### src/rtl/ibtb_update_ctrl.sv
// IBTB update-port sequencer: buffers resolved indirect-branch updates in a small
// FIFO, drains one per cycle, and runs the all-sets invalidation sweep after reset/flush.

package corep;
    typedef logic [37:0] pc38_t;
    typedef logic [15:0] ibtb_gh_t;
    typedef logic [15:0] asid_t;
    typedef struct packed {
        logic        vld;
        logic [1:0]  kind;
        logic [37:0] tgt_pc38;
    } ibtb_info_t;
endpackage

module ibtb_update_ctrl
    import corep::*;
#(
    parameter int FIFO_DEPTH = 4,
    parameter int IBTB_SETS  = 256,
    parameter int INDEX_LSB  = 0
) (
    input  logic       CLK,
    input  logic       RST,
    input  logic       enq_valid,
    output logic       enq_ready,
    input  pc38_t      enq_src_pc38,
    input  ibtb_gh_t   enq_ibtb_gh,
    input  asid_t      enq_asid,
    input  ibtb_info_t enq_tgt_ibtb_info,
    input  logic       flush_req,
    output logic       sweep_active,
    output logic       update_valid,
    output pc38_t      update_src_pc38,
    output ibtb_gh_t   update_ibtb_gh,
    output asid_t      update_asid,
    output ibtb_info_t update_tgt_ibtb_info
);
    localparam int PW = $clog2(FIFO_DEPTH);
    localparam int CW = $clog2(FIFO_DEPTH + 1);
    localparam int IW = $clog2(IBTB_SETS);

    typedef struct packed {
        pc38_t      pc;
        ibtb_gh_t   gh;
        asid_t      asid;
        ibtb_info_t info;
    } upd_t;

    typedef enum logic {ST_SWEEP, ST_RUN} state_t;

    state_t          state_q;
    logic [IW-1:0]   sweep_idx_q;
    logic [PW-1:0]   wr_ptr_q, rd_ptr_q;
    logic [CW-1:0]   cnt_q;
    upd_t            mem_q [FIFO_DEPTH];
    upd_t            out_q;
    logic            out_vld_q;

    logic push, pop, full;
    upd_t enq_upd, sweep_upd;

    // A pop this cycle does not free a slot for a push this cycle.
    assign full      = (cnt_q == CW'(FIFO_DEPTH));
    assign enq_ready = ~RST & ~flush_req & ~full;
    assign push      = enq_valid & enq_ready;
    assign pop       = (state_q == ST_RUN) & ~flush_req & (cnt_q != '0);

    assign enq_upd = '{pc: enq_src_pc38, gh: enq_ibtb_gh, asid: enq_asid,
                       info: enq_tgt_ibtb_info};

    always_comb begin
        sweep_upd    = '0;
        sweep_upd.pc = pc38_t'(sweep_idx_q) << INDEX_LSB;
    end

    always_ff @(posedge CLK) begin
        if (push) mem_q[wr_ptr_q] <= enq_upd;
    end

    always_ff @(posedge CLK) begin
        if (RST) begin
            state_q     <= ST_SWEEP;
            sweep_idx_q <= '0;
            wr_ptr_q    <= '0;
            rd_ptr_q    <= '0;
            cnt_q       <= '0;
            out_vld_q   <= 1'b0;
            out_q       <= '0;
        end else begin
            if (push) wr_ptr_q <= wr_ptr_q + PW'(1);
            if (pop)  rd_ptr_q <= rd_ptr_q + PW'(1);
            case ({push, pop})
                2'b10:   cnt_q <= cnt_q + CW'(1);
                2'b01:   cnt_q <= cnt_q - CW'(1);
                default: ;
            endcase

            // Flush overrides the FIFO bookkeeping above; payload is left holding.
            if (flush_req) begin
                state_q     <= ST_SWEEP;
                sweep_idx_q <= '0;
                wr_ptr_q    <= '0;
                rd_ptr_q    <= '0;
                cnt_q       <= '0;
                out_vld_q   <= 1'b0;
            end else if (state_q == ST_SWEEP) begin
                out_vld_q   <= 1'b1;
                out_q       <= sweep_upd;
                sweep_idx_q <= sweep_idx_q + IW'(1);
                if (sweep_idx_q == IW'(IBTB_SETS - 1)) state_q <= ST_RUN;
            end else if (pop) begin
                out_vld_q <= 1'b1;
                out_q     <= mem_q[rd_ptr_q];
            end else begin
                out_vld_q <= 1'b0;
            end
        end
    end

    assign sweep_active         = (state_q == ST_SWEEP);
    assign update_valid         = out_vld_q;
    assign update_src_pc38      = out_q.pc;
    assign update_ibtb_gh       = out_q.gh;
    assign update_asid          = out_q.asid;
    assign update_tgt_ibtb_info = out_q.info;

endmodule

### config.mk
export PLATFORM = asap7
export DESIGN_NAME = ibtb_update_ctrl
export DESIGN_NICKNAME = d
export VERILOG_FILES = /design/src/rtl/ibtb_update_ctrl.sv
export SDC_FILE = /design/constraint.sdc
export NUM_CORES = 1
export LEC_CHECK = 0
export BUFFER_PORTS_ARGS = -buffer_cell BUFx2_ASAP7_75t_R
export CORE_MARGIN = 2.5
export CORE_UTILIZATION = 38
export CORNER = WC
export DETAILED_ROUTE_END_ITERATION = 10
export GPL_ROUTABILITY_DRIVEN = 0
export GPL_TIMING_DRIVEN = 1
export HOLD_SLACK_MARGIN = 12.0
export PLACE_DENSITY = 0.62
export SETUP_SLACK_MARGIN = 2.0
export SLEW_MARGIN = 20
export SYNTH_ARGS = -nofsm -noshare
export SYNTH_HDL_FRONTEND = slang
export SYNTH_SLANG_ARGS = --single-unit
### constraint.sdc
# times in ps, capacitances in fF
create_clock -name CLK -period 540 [get_ports CLK]
set_clock_uncertainty 10 [all_clocks]
set_input_delay 81 -clock CLK [delete_from_list [all_inputs] [get_ports CLK]]
set_output_delay 81 -clock CLK [all_outputs]
set_load 2 [all_outputs]
### asap7_excerpts/config.mk
# From asap7/config.mk (excerpt)
# A value set with ?= is a default, which the design's own settings replace.
export DONT_USE_CELLS          = *x1p*_ASAP7* *xp*_ASAP7*
export DONT_USE_CELLS          += SDF* ICG*
export MIN_ROUTING_LAYER       ?= M2
export MIN_CLK_ROUTING_LAYER   ?= M4
export MAX_ROUTING_LAYER       ?= M7
### asap7_excerpts/tech.lef
# From asap7/lef/asap7_tech_1x_201209.lef (excerpt)
LAYER M1
  TYPE ROUTING ;
  DIRECTION VERTICAL ;
  PITCH 0.036 ;
  WIDTH 0.018 ;
END M1
LAYER M2
  TYPE ROUTING ;
  DIRECTION HORIZONTAL ;
  WIDTH 0.018 ;
  PITCH 0.045 0.036 ;
END M2
LAYER M3
  TYPE ROUTING ;
  DIRECTION VERTICAL ;
  PITCH 0.036 ;
  WIDTH 0.018 ;
END M3
LAYER M4
  TYPE ROUTING ;
  DIRECTION HORIZONTAL ;
  PITCH 0.048 ;
  WIDTH 0.024 ;
END M4
LAYER M5
  TYPE ROUTING ;
  DIRECTION VERTICAL ;
  PITCH 0.048 ;
  WIDTH 0.024 ;
END M5
LAYER M6
  TYPE ROUTING ;
  DIRECTION HORIZONTAL ;
  PITCH 0.064 ;
  WIDTH 0.032 ;
END M6
LAYER M7
  TYPE ROUTING ;
  DIRECTION VERTICAL ;
  PITCH 0.064 ;
  WIDTH 0.032 ;
  TYPE ROUTING ;
  DIRECTION VERTICAL ;
END M7
# From asap7/lef/asap7sc7p5t_28_R_1x_220121a.lef (excerpt)
SITE asap7sc7p5t
  CLASS CORE ;
  SIZE 0.054 BY 0.270 ;
END asap7sc7p5t
### asap7_excerpts/setRC.tcl
# From asap7/setRC.tcl (excerpt)
# kohm/um and fF/um, for estimates until the routed wires are extracted.
set_layer_rc -layer M2 -resistance 4.62311E-02 -capacitance 1.84542E-01
set_layer_rc -layer M3 -resistance 3.63251E-02 -capacitance 1.53955E-01
set_layer_rc -layer M4 -resistance 2.03083E-02 -capacitance 1.89434E-01
set_layer_rc -layer M5 -resistance 1.93005E-02 -capacitance 1.71593E-01
set_layer_rc -layer M6 -resistance 1.18619E-02 -capacitance 1.76146E-01
set_layer_rc -layer M7 -resistance 1.25311E-02 -capacitance 1.47030E-01
set_wire_rc -signal -resistance 3.23151E-02 -capacitance 1.73323E-01
set_wire_rc -clock -resistance 5.13971E-02 -capacitance 1.44549E-01
### asap7_excerpts/cells.lib
/* Parts of the Liberty data used for synthesis and timing (excerpt, values as in the source). It
   holds, for a selection of cell families, the type with the most instances after synthesis (run
   1). It also covers part of the worst setup path after layout (run 1). Some of that path's arcs
   have their delay table, in full. Of an arc's conditions, only those that set its delay on the
   path are kept. Units and nominal conditions, the same in each file, are given once. Other cells,
   attributes and tables are omitted. */
/* asap7/lib/NLDM/asap7sc7p5t_AO_RVT_SS_nldm_211120.lib.gz */
library (asap7sc7p5t_AO_RVT_SS_nldm_211120) {
  delay_model : table_lookup;
  capacitive_load_unit (1,ff);
  leakage_power_unit : "1pW";
  time_unit : "1ps";
  voltage_unit : "1V";
  nom_temperature : 100;
  nom_voltage : 0.63;
  operating_conditions (PVT_0P63V_100C) {
    process : 1;
    temperature : 100;
    voltage : 0.63;
  }
  lu_table_template (delay_template_7x7_x1) {
    variable_1 : input_net_transition;
    variable_2 : total_output_net_capacitance;
  }
  cell (AO21x1_ASAP7_75t_R) {
    area : 0.08748;
    leakage_power () {
      value : 1595.57;
    }
    pin (Y) {
      direction : output;
      function : "(A1 * A2) + (B)";
      timing () {
        related_pin : "B";
        timing_sense : positive_unate;
        timing_type : combinational;
        when : "(!A1 * A2)";
        cell_rise (delay_template_7x7_x1) {
          index_1 ("5, 10, 20, 40, 80, 160, 320");
          index_2 ("0.72, 1.44, 2.88, 5.76, 11.52, 23.04, 46.08");
          values ( \
            "19.6543, 24.6058, 34.0038, 52.509, 89.3497, 162.938, 310.063", \
            "21.4816, 26.4092, 35.837, 54.3619, 91.2158, 164.803, 311.894", \
            "25.0036, 29.9268, 39.3891, 57.9067, 94.7838, 168.369, 315.478", \
            "30.6768, 35.6699, 45.143, 63.7159, 100.612, 174.238, 321.329", \
            "38.6171, 43.681, 53.1996, 71.8767, 108.809, 182.415, 329.525", \
            "49.503, 54.7643, 64.3441, 82.9674, 120.145, 193.583, 340.705", \
            "64.017, 69.8778, 79.7196, 98.3889, 135.352, 209.259, 356.42" \
          );
        }
      }
    }
    pin (A1) {
      direction : input;
      capacitance : 0.514506;
    }
    pin (A2) {
      direction : input;
      capacitance : 0.528252;
    }
    pin (B) {
      direction : input;
      capacitance : 0.529141;
    }
  }
}
/* asap7/lib/NLDM/asap7sc7p5t_INVBUF_RVT_SS_nldm_220122.lib.gz */
library (asap7sc7p5t_INVBUF_RVT_SS_nldm_211120) {
  lu_table_template (delay_template_7x7_x1) {
    variable_1 : input_net_transition;
    variable_2 : total_output_net_capacitance;
  }
  cell (BUFx6f_ASAP7_75t_R) {
    area : 0.1458;
    pin (Y) {
      direction : output;
      function : "A";
      timing () {
        related_pin : "A";
        timing_sense : positive_unate;
        timing_type : combinational;
        cell_rise (delay_template_7x7_x1) {
          index_1 ("5, 10, 20, 40, 80, 160, 320");
          index_2 ("2.88, 5.76, 11.52, 23.04, 46.08, 92.16, 184.32");
          values ( \
            "20.5335, 24.3213, 31.0418, 43.7513, 68.6791, 118.332, 217.476", \
            "22.4354, 26.2877, 32.9521, 45.683, 70.6435, 120.283, 219.439", \
            "26.0903, 29.8465, 36.5101, 49.2132, 74.2049, 123.891, 223.056", \
            "32.6793, 36.4116, 43.1712, 55.8653, 80.8319, 130.511, 229.672", \
            "41.9632, 45.89, 52.7456, 65.4894, 90.5078, 140.126, 239.295", \
            "55.0518, 59.2984, 66.3618, 79.146, 104.113, 153.693, 252.871", \
            "72.2747, 77.3622, 84.9622, 97.9026, 122.668, 172.183, 271.924" \
          );
        }
      }
    }
    pin (A) {
      direction : input;
      capacitance : 1.11924;
    }
  }
  cell (INVx1_ASAP7_75t_R) {
    area : 0.04374;
    leakage_power () {
      value : 707.158;
    }
    pin (Y) {
      direction : output;
      function : "!A";
    }
    pin (A) {
      direction : input;
      capacitance : 0.578766;
    }
  }
}
/* asap7/lib/NLDM/asap7sc7p5t_SEQ_RVT_SS_nldm_220123.lib */
library (asap7sc7p5t_SEQ_RVT_SS_nldm_220123) {
  cell (DFFHQNx1_ASAP7_75t_R) {
    area : 0.2916;
    leakage_power () {
      value : 3148.24;
    }
    pin (QN) {
      direction : output;
      function : "IQN";
    }
    pin (CLK) {
      direction : input;
      capacitance : 0.446638;
    }
    pin (D) {
      direction : input;
      capacitance : 0.524726;
    }
    ff (IQN,IQNN) {
      clocked_on : "CLK";
      next_state : "!D";
    }
  }
}
/* asap7/lib/NLDM/asap7sc7p5t_SIMPLE_RVT_SS_nldm_211120.lib.gz */
library (asap7sc7p5t_SIMPLE_RVT_SS_nldm_211120) {
  lu_table_template (delay_template_7x7_x1) {
    variable_1 : input_net_transition;
    variable_2 : total_output_net_capacitance;
  }
  cell (AND4x1_ASAP7_75t_R) {
    area : 0.10206;
    pin (Y) {
      direction : output;
      function : "(A * B * C * D)";
      timing () {
        related_pin : "D";
        timing_sense : positive_unate;
        timing_type : combinational;
        cell_rise (delay_template_7x7_x1) {
          index_1 ("5, 10, 20, 40, 80, 160, 320");
          index_2 ("0.72, 1.44, 2.88, 5.76, 11.52, 23.04, 46.08");
          values ( \
            "43.3914, 49.9069, 60.9127, 80.4772, 117.769, 191.556, 338.79", \
            "44.5257, 51.027, 62.0362, 81.602, 118.901, 192.684, 339.922", \
            "46.4281, 52.9465, 63.9305, 83.499, 120.806, 194.587, 341.828", \
            "49.7909, 56.275, 67.2258, 86.797, 124.097, 197.876, 345.118", \
            "55.1889, 61.8948, 73.0476, 92.7274, 130.075, 203.869, 351.122", \
            "63.6365, 70.4757, 81.997, 101.987, 139.692, 213.554, 360.796", \
            "76.2122, 83.6439, 95.6035, 116.203, 154.206, 228.543, 376.109" \
          );
        }
      }
    }
    pin (A) {
      direction : input;
      capacitance : 0.553061;
    }
    pin (B) {
      direction : input;
      capacitance : 0.510941;
    }
    pin (C) {
      direction : input;
      capacitance : 0.507309;
    }
    pin (D) {
      direction : input;
      capacitance : 0.526481;
    }
  }
}
# Cells and area after synthesis (run 1), for the excerpt's cell types

Cells by type:

| library cell                  | number | total area (um^2) |
|---|---|---|
| DFFHQNx1                      | 574    | 167.378 |
| INVx1                         | 573    | 25.063 |
| AO21x1                        | 338    | 29.568 |
| AND4x1                        | 333    | 33.986 |
| BUFx6f                        | 10     | 1.458 |
| types not in the excerpt (20) | 1,374  | 130.170 |
| all cells                     | 3,202  | 387.624 |

# Cell delays on the worst setup path of the routed design (run 1)

Extracted parasitics: loads include the wires, and delays are computed at the effective capacitance, not at the whole load.

Path kind: reg2reg
Clock arrival at the launching flip-flop: 132.6 ps

Arc by arc:

| library cell | pins    | edge in and out | wire delay to the input (ps) | slew at the input (ps) | fanout | load (fF) | arc delay (ps) | output arrival (ps) |
|---|---|---|---|---|---|---|---|---|
| DFFHQNx1     | CLK->QN | rise->fall      | 0.0                          | 22.0                   | 7      | 4.63      | 107.7          | 240.3 |
| NAND2x1      | B->Y    | fall->rise      | 0.5                          | 74.8                   | 2      | 1.15      | 34.7           | 275.5 |
| OA211x2      | A2->Y   | rise->rise      | 0.1                          | 38.7                   | 4      | 4.76      | 60.3           | 335.9 |
| BUFx6f       | A->Y    | rise->rise      | 1.4                          | 48.8                   | 32     | 24.70     | 50.5           | 387.8 |
| BUFx6f       | A->Y    | rise->rise      | 18.3                         | 90.5                   | 36     | 26.31     | 61.9           | 468.0 |
| AND4x1       | D->Y    | rise->rise      | 18.2                         | 94.4                   | 1      | 0.62      | 55.7           | 541.9 |
| AO21x1       | B->Y    | rise->rise      | 0.0                          | 24.7                   | 1      | 0.60      | 25.5           | 567.5 |

Data arrival time: 567.5 ps
Required time: 635.4 ps
Setup slack: 67.8 ps

==> impl_metrics.tcl, run 1 <==
set metrics [dict create \
    grt_usage_pct 8.08 \
    m3_length_um 4540 \
    drive_gt1_share_pct 35.5 \
    final_util_pct 42.2 \
    vias_per_cell 7.61 \
    wl_m2_um 3840 \
    ys_seq_area_share_pct 43.2 \
    clock_path_buffers 3 \
    synth.avg_cell_area_sq_um 0.121 \
    clk_pin_slew_ps 25 \
    finalNetCount 3504 \
    start_kind "flop" \
    netlist-cell-type-count 25 \
    period_share_pct 87.4 \
    wl_per_cell_um 2.58 \
    cts_max_level 2 \
    n_antenna_cell 0 \
    dp_hpwl_um 6060 \
    die-area_sq_um 1360 \
    grt_max_degree 83 \
    tightestPinTransition_ps 238 \
    max_freq_mhz 2120 \
    status "finished clean" \
    clockRootBuffer "BUFx8" \
    synthCells 3202 \
    wl_m4_um 837 \
    die_x_um 36.9 \
    slew_violations 0 \
    critPathCaptureType "flop" \
    finalSetupTns_ps 0 \
    required_ps 635 \
    crit_type "flop to flop" \
    grt_pass1_vias 24880 \
    cts_setup_buffers 0 \
    rows 117 \
    yosys_warnings 1 \
    syn_area_sq_um 388 \
    holdWs_ps 22.7 \
    arrival_ps 568 \
    hold_class "input port to flop" \
    drt-pass1-iter-count 4 \
    syn-num-nets 3317 \
    layout_min_cycle_time_ps 472 \
    dp_cells 3527 \
    synth_seq_cells 574 \
    power_w 0.00216 \
    finalHoldViolCount 0 \
    port_buffers 228 \
    cts_sinks 574 \
    area_growth_pct 9.60 \
    cap_viol_max_count 0 \
    leakagePower_nw 5890 \
    power_density_nw_per_um2 5080 \
    core-area_sq_um 1010 \
    numCtsBuffers 36 \
    instances_no_fill 3705 \
    io_pins 229 \
    start_util_pct 38.5 \
    ir_drop_mv 2.61 \
    cts_tree "built" \
    via_count 28205 \
    rsz0062_at_grt "no" \
    synth_flop_cell "DFFHQNx1" \
    synthArstFlopShare_pct 0 \
    remaining_drc_errors 0 \
    cp_max_fo 36 \
    clock_latency_ps 133 \
    die_y_um 36.9 \
    slew_headroom_pct 25.7 \
    finalSetupViolCount 0 \
    gr-total-overflow 0 \
    antenna_left 0 \
    drt-total-wl_um 9550 \
    drtIter0Drc 678 \
    grt_pass1_wl_um 14300 \
    cts_resized 0 \
]
-- layout make-up --
class                   instances  area [sq um]
inverters                     573          25.2
fillers                      5039           582
clock inverters                 9          1.41
well taps                     293          8.54
multi-input cells            1736           171
flip-flops and latches        574           167
repair buffers                468          37.4
clock buffers                  52          13.9
-- layer usage --
layer	vias up	track usage, %	part of all wire, %
M7	-	0	0
M1	11192	-	-
M4	223	1.93	8.8
M3	1384	16.4	48
M5	4	1.80	3.4
M6	0	0	0
M2	15402	19.1	40
-- path summary, 6_finish.rpt --
kind                                 endpoint              from  slack (ps)  cells past startpoint
worst max-delay path             mem_q[0][35]          cnt_q[1]          68                      6
worst min-delay path            mem_q[2][106]  enq_src_pc38[33]          23                      4
worst max register to register   mem_q[0][35]          cnt_q[1]          68                      6
worst min register to register           flop       rd_ptr_q[0]          86                      2
-- registers in the layout, summed over array words and instances, names as in the netlist, 3 cells and up, named ones only --
name / flops
update_asid: 16
cnt_q: 3
sweep_idx_q: 8
update_tgt_ibtb_info: 41
update_src_pc38: 38
update_ibtb_gh: 16
mem_q: 444
-- cell families (layout without fill, tap and decap cells) --
kind of cell	Yosys count	count (layout)	share of synthesized area [%]
xor+xnor	4	4	0.166
compound gates	910	910	23.7
buf+inv	892	1102	12.7
simple gates	822	822	20.2
flops	574	574	43.2
-- layout by cell type, fill, tap and decap left out, types with 6 or more instances in the layout --
cell type  count
OA21x2       322
AND2x2       110
INVx1        569
DFFHQNx1     570
AO21x1       337
AND4x1       333
OA211x2      232
BUFx2        413
BUFx4f         6
OR3x1         21
BUFx16f       32
BUFx3         10
NAND2x1      227
OR4x1        112
BUFx6f        36
AO32x1         7
BUFx5         11
AND3x1        11
-- synth_stat cells (21+ instances only) --
master | number | area, sq um
OA211x2 | 232 | 27.1
OR4x1 | 112 | 11.4
AO21x1 | 338 | 29.6
OR3x1 | 21 | 1.84
AND2x2 | 110 | 9.62
NAND2x1 | 227 | 19.9
AND4x1 | 333 | 34.0
BUFx3 | 23 | 2.01
BUFx2 | 286 | 20.8
INVx1 | 573 | 25.1
DFFHQNx1 | 574 | 167
OA21x2 | 322 | 32.9
-- stage by stage --
step / setup slack, ps / cell area, sq um
after floorplan: 126 / 388
after global placement: 78.5 / 401
after detailed placement: 76.3 / 401
after CTS: 74.7 / 425
after global routing: 50.8 / 425
final: 67.8 / 425
-- power breakdown --
| group | switching [W] | internal (W) |
|---|---|---|
| clock | 0.000363 | 0.000429 |
| combinational | 0.0000984 | 0.000131 |
| sequential | 0.0000392 | 0.00109 |
| total | 0.000501 | 0.00165 |
-- critical path, cell delays in order, from the launching register on --
cell	delay (ps)
DFFHQNx1	108
NAND2x1	35
OA211x2	60
BUFx6f	50
BUFx6f	62
AND4x1	56
AO21x1	26
-- repair_timing --
item	4_1_cts	5_1_grt
hold buffers	116	1
endpoints found under the setup margin	0	0
endpoints found under the hold margin	429	1
(Power assumes the default switching activity.)
==> inputs of run 2 (changes only) <==
clock period = 574 ps   (was 540 ps; I/O delays follow)
==> run 2 against run 1 <==
Register-to-register slack lost 21 ps. Critical path type unchanged. Clock power decreased by 9.6%. Largest cell class unchanged. Critical endpoint is now mem_q[3][30]. Via count shrank 0.15%. Flip-flop and latch count unchanged.
==> impl_metrics.tcl, run 2 (synthesis gave the netlist of run 1 again) <==
set metrics [dict create \
    path_cells "NAND2x1 -> OA211x2 -> AND3x1 -> BUFx6f -> OA21x2" \
    clockRootBuffer "BUFx8" \
    use_m2_pct 19.4 \
    finalSetupTns_ps 0 \
    cts_tree "built" \
    max_freq_mhz 1900 \
    critPathCaptureType "flop" \
    port_buffers 228 \
    finalNetCount 3477 \
    instances_no_fill 3681 \
    start_util_pct 38.5 \
    die-area_sq_um 1360 \
    ir_drop_mv 2.34 \
    dp_hpwl_um 5890 \
    arrival_ps 624 \
    antenna_left 0 \
    rows 117 \
    gr-total-overflow 0 \
    cts_sinks 574 \
    r2r_end "mem_q[3][30]" \
    crit_buf_inv 1 \
    regToRegSetupSlack_ps 47 \
    drtIter0Drc 692 \
    final_common_cell "DFFHQNx1" \
    remaining_drc_errors 0 \
    seq_area_sq_um 167 \
    grt_max_degree 88 \
    status "finished clean" \
    required_ps 671 \
    critPathTopFamily "compound AO/OA/AOI/OAI gates" \
    cp_slowest_cell "DFFHQNx1" \
    mostFrequentLayoutCells "DFFHQNx1, INVx1, BUFx2, AO21x1, AND4x1" \
    largest_reg_flops 444 \
    wl_per_cell_um 2.57 \
    grt_use_m3_pct 15.7 \
    grt_pass1_vias 24589 \
    leakagePower_nw 5810 \
    rsz0062_at_grt "no" \
    finalSetupViolCount 0 \
    startpoint "cnt_q[0]" \
    dp_cells 3504 \
    start_kind "flop" \
    n_antenna_cell 0 \
    via_count 28162 \
    grt_usage_pct 8.01 \
    grt_pass1_wl_um 14100 \
    area_growth_pct 8.74 \
    slowest_delay_ps 118 \
    clk_pin_slew_ps 27 \
    numCtsBuffers 36 \
    crit_type "flop to flop" \
    drive_gt1_share_pct 35.1 \
    cts_setup_buffers 0 \
    core-area_sq_um 1010 \
    clock_latency_ps 136 \
    power_density_nw_per_um2 4750 \
    cp_max_fo 57 \
    fill_cells 5091 \
    drt-pass1-iter-count 4 \
    grt_util_m4_pct 1.79 \
    r2r_cells 5 \
    hold_class "input port to flop" \
    top_register "mem_q" \
    io_pins 229 \
    path_depth 5 \
    cap_viol_max_count 0 \
    die_y_um 36.9 \
    die_x_um 36.9 \
    cts_max_level 2 \
    multi_input_area_sq_um 171 \
    finalHoldViolCount 0 \
    tightestPinTransition_ps 256 \
    drt-total-wl_um 9460 \
    slew_headroom_pct 19.9 \
    period_share_pct 91.8 \
    crit-reg2reg-launch "cnt_q[0]" \
    clock_path_buffers 3 \
    crit_end "mem_q[3][30]" \
    layout_min_cycle_time_ps 527 \
    grt-busiest-layer "M2" \
    slew_violations 0 \
    vias_per_cell 7.65 \
    holdWs_ps 24.6 \
]
[run 2: repair_timing]
action / in CTS / in global routing
resized for setup: 0 / 0
hold buffers: 113 / 0
endpoints found under the hold margin: 403 / 0
[run 2: worst min path at each step]
stage                                from            to  slack [ps]  cells after the start
floorplan                     mem_q[2][0]   mem_q[2][0]          85                      2
global placement             mem_q[2][27]  mem_q[2][27]          86                      2
detailed placement           mem_q[2][94]  mem_q[2][94]          86                      2
CTS                 enq_tgt_ibtb_info[36]  mem_q[0][36]          16                      4
global route             enq_src_pc38[21]  mem_q[1][94]          15                      4
finish                   enq_src_pc38[24]  mem_q[2][97]          25                      4
[run 2: per-stage QoR]
stage | area, sq um | util, % | worst slack [ps] | total power (W)
6_report | 422 | 41.9 | 47.0 | 0.00200
3_3_place_gp | 399 | 39.6 | 76.0 | 0.00130
5_1_grt | 422 | 41.9 | 36.6 | 0.00205
2_1_floorplan | 388 | - | 160 | 0.00127
4_1_cts | 422 | 41.9 | 66.9 | 0.00201
3_5_place_dp | 399 | 39.6 | 70.8 | 0.00130
[run 2: area by class of cell]
cell class | instances | area share (%)
multi-input combinational | 1736 | 40.5
sequential | 574 | 39.7
timing repair buffer | 441 | 8.29
inverter | 573 | 5.99
clock buffer | 60 | 3.29
tap | 293 | 2.03
clock inverter | 4 | 0.128
[run 2: tightest hold or removal path: stages]
cell and delay, ps:
BUFx2 23, BUFx2 32, AND4x1 26, AO21x1 26
[run 2: power by group]
part           leakage, nW  internal, W  switching [W]
Sequential            1520      0.00103      0.0000373
Combinational         4000     0.000123      0.0000929
Clock                  295     0.000386       0.000329
Total                 5810      0.00154       0.000459
[run 2: metal layers]
metal  vias up  share of wire (%)  wire length [um]
M7           -                  0                 0
M6           0                  0                 0
M5           4                3.8               361
M4         232                8.5               806
M3        1407                 47              4400
M2       15378                 41              3890
M1       11141                  -                 -
==> inputs of run 3 (changes only) <==
CORE_ASPECT_RATIO = 0.8   (was default)
SKIP_CTS_REPAIR_TIMING = 1   (was default)
==> run 3 against run 2 <==
Routed wire length rose by 1.2%. Clock power rose by 5.0%. Total power rose by 1.7%. First-iteration DRC count fell by 5.1%. Non-clock buffer count fell by 10. Flip-flop and latch count did not move. Largest power group unchanged.
==> impl_metrics.tcl, run 3 (synthesis gave the netlist of run 1 again) <==
set metrics [dict create \
    status "finished clean" \
    top_register "mem_q" \
    max_freq_mhz 2020 \
    place_ws_ps 92.2 \
    startpoint "cnt_q[0]" \
    die-area_sq_um 1370 \
    via_count 28038 \
    layout_min_cycle_time_ps 495 \
    hold_class "input port to flop" \
    die_x_um 40.7 \
    wl_per_cell_um 2.63 \
    start_util_pct 38.4 \
    antenna_left 0 \
    final_util_pct 41.8 \
    finalSetupViolCount 0 \
    drive_gt1_share_pct 34.8 \
    gr-total-overflow 0 \
    start_kind "flop" \
    leakagePower_nw 5870 \
    grt_max_degree 100 \
    drtIter0Drc 657 \
    finalSetupTns_ps 0 \
    numCtsBuffers 35 \
    grt_pass1_wl_um 14200 \
    io_pins 229 \
    largest_reg_flops 444 \
    clk_pin_slew_ps 27 \
    critPathCaptureType "flop" \
    finalNetCount 3466 \
    rsz0062_at_grt "no" \
    cap_viol_max_count 0 \
    area_growth_pct 8.90 \
    wl_m2_um 4040 \
    fin_ws_ps 78.5 \
    power_density_nw_per_um2 4820 \
    drt-total-wl_um 9570 \
    slew_headroom_pct 20.8 \
    fill_cells 5124 \
    dp_hpwl_um 5840 \
    mostFrequentLayoutCells "DFFHQNx1, INVx1, BUFx2, AO21x1, AND4x1" \
    grt_pass1_vias 24115 \
    cts_max_level 2 \
    top_layer_used "M5" \
    grt_usage_pct 8.08 \
    final_common_cell "DFFHQNx1" \
    hold_start "enq_tgt_ibtb_info[28]" \
    required_ps 672 \
    clockRootBuffer "BUFx8" \
    finalHoldViolCount 0 \
    clock_latency_ps 135 \
    crit-reg2reg-launch "cnt_q[0]" \
    port_buffers 228 \
    slew_violations 0 \
    crit_type "flop to flop" \
    m3_length_um 4400 \
    arrival_ps 594 \
    cts_tree "built" \
    core-area_sq_um 1010 \
    drt-pass1-iter-count 4 \
    clock_path_buffers 3 \
    n_antenna_cell 0 \
    cts_sinks 574 \
    tightestPinTransition_ps 253 \
    wl_m4_um 703 \
    cp_max_fo 67 \
    vias_per_cell 7.71 \
    ir_drop_mv 2.11 \
    die_y_um 33.6 \
    period_share_pct 86.3 \
    rows 105 \
    remaining_drc_errors 0 \
]
-- run 3: changes by cell type in the layout (fill, tap and decap cells not counted), sizes merged --
cell and change:
INV +2, BUF -17, CKINVDC +2
-- run 3: through the flow --
| step | instances | total power, W | area [sq um] | hold slack (ps) |
|---|---|---|---|---|
| global placement | 3458 | 0.00130 | 397 | 86.2 |
| floorplan | 3202 | 0.00127 | 388 | 84.6 |
| detailed placement | 3460 | 0.00130 | 397 | 86.5 |
| CTS | 3521 | 0.00203 | 413 | -12.2 |
| finish | 3638 | 0.00204 | 422 | 24.0 |
| global route | 3638 | 0.00209 | 422 | 13.2 |
-- run 3: critical path: stages, from the launching register on --
cell and delay [ps]:
DFFHQNx1 119, AND3x1 82, AO21x2 50, BUFx5 78, AND2x2 62, OA21x2 31
-- run 3: final timing paths --
path	endpoint	slack, ps	cells after the start
hold / removal	mem_q[1][28]	24	4
setup reg to reg	update_tgt_ibtb_info[28]	79	5
hold reg to reg	mem_q[2][18]	87	2
setup / recovery	update_tgt_ibtb_info[28]	79	5
-- run 3: area by class of cell --
type,instances,area (sq um),share of cell area (%)
well taps,263,7.67,1.82
flip-flops and latches,574,167,39.7
clock inverters,8,1.47,0.349
multi-input cells,1736,171,40.5
inverters,573,25.2,5.98
clock buffers,53,14.0,3.33
repair buffers,431,35.3,8.37
-- run 3: routing by layer --
layer	GRT usage, %	up-vias
M5	3.05	0
M6	0	0
M7	0	-
M1	-	11117
M4	1.71	250
M3	15.1	1429
M2	19.6	15242
-- run 3: where the power goes --
part / leakage (nW) / internal, W / switching, W / total (W)
clock: 315 / 0.000407 / 0.000344 / 0.000752
sequential: 1520 / 0.00103 / 0.0000370 / 0.00107
combinational: 4040 / 0.000122 / 0.0000921 / 0.000218
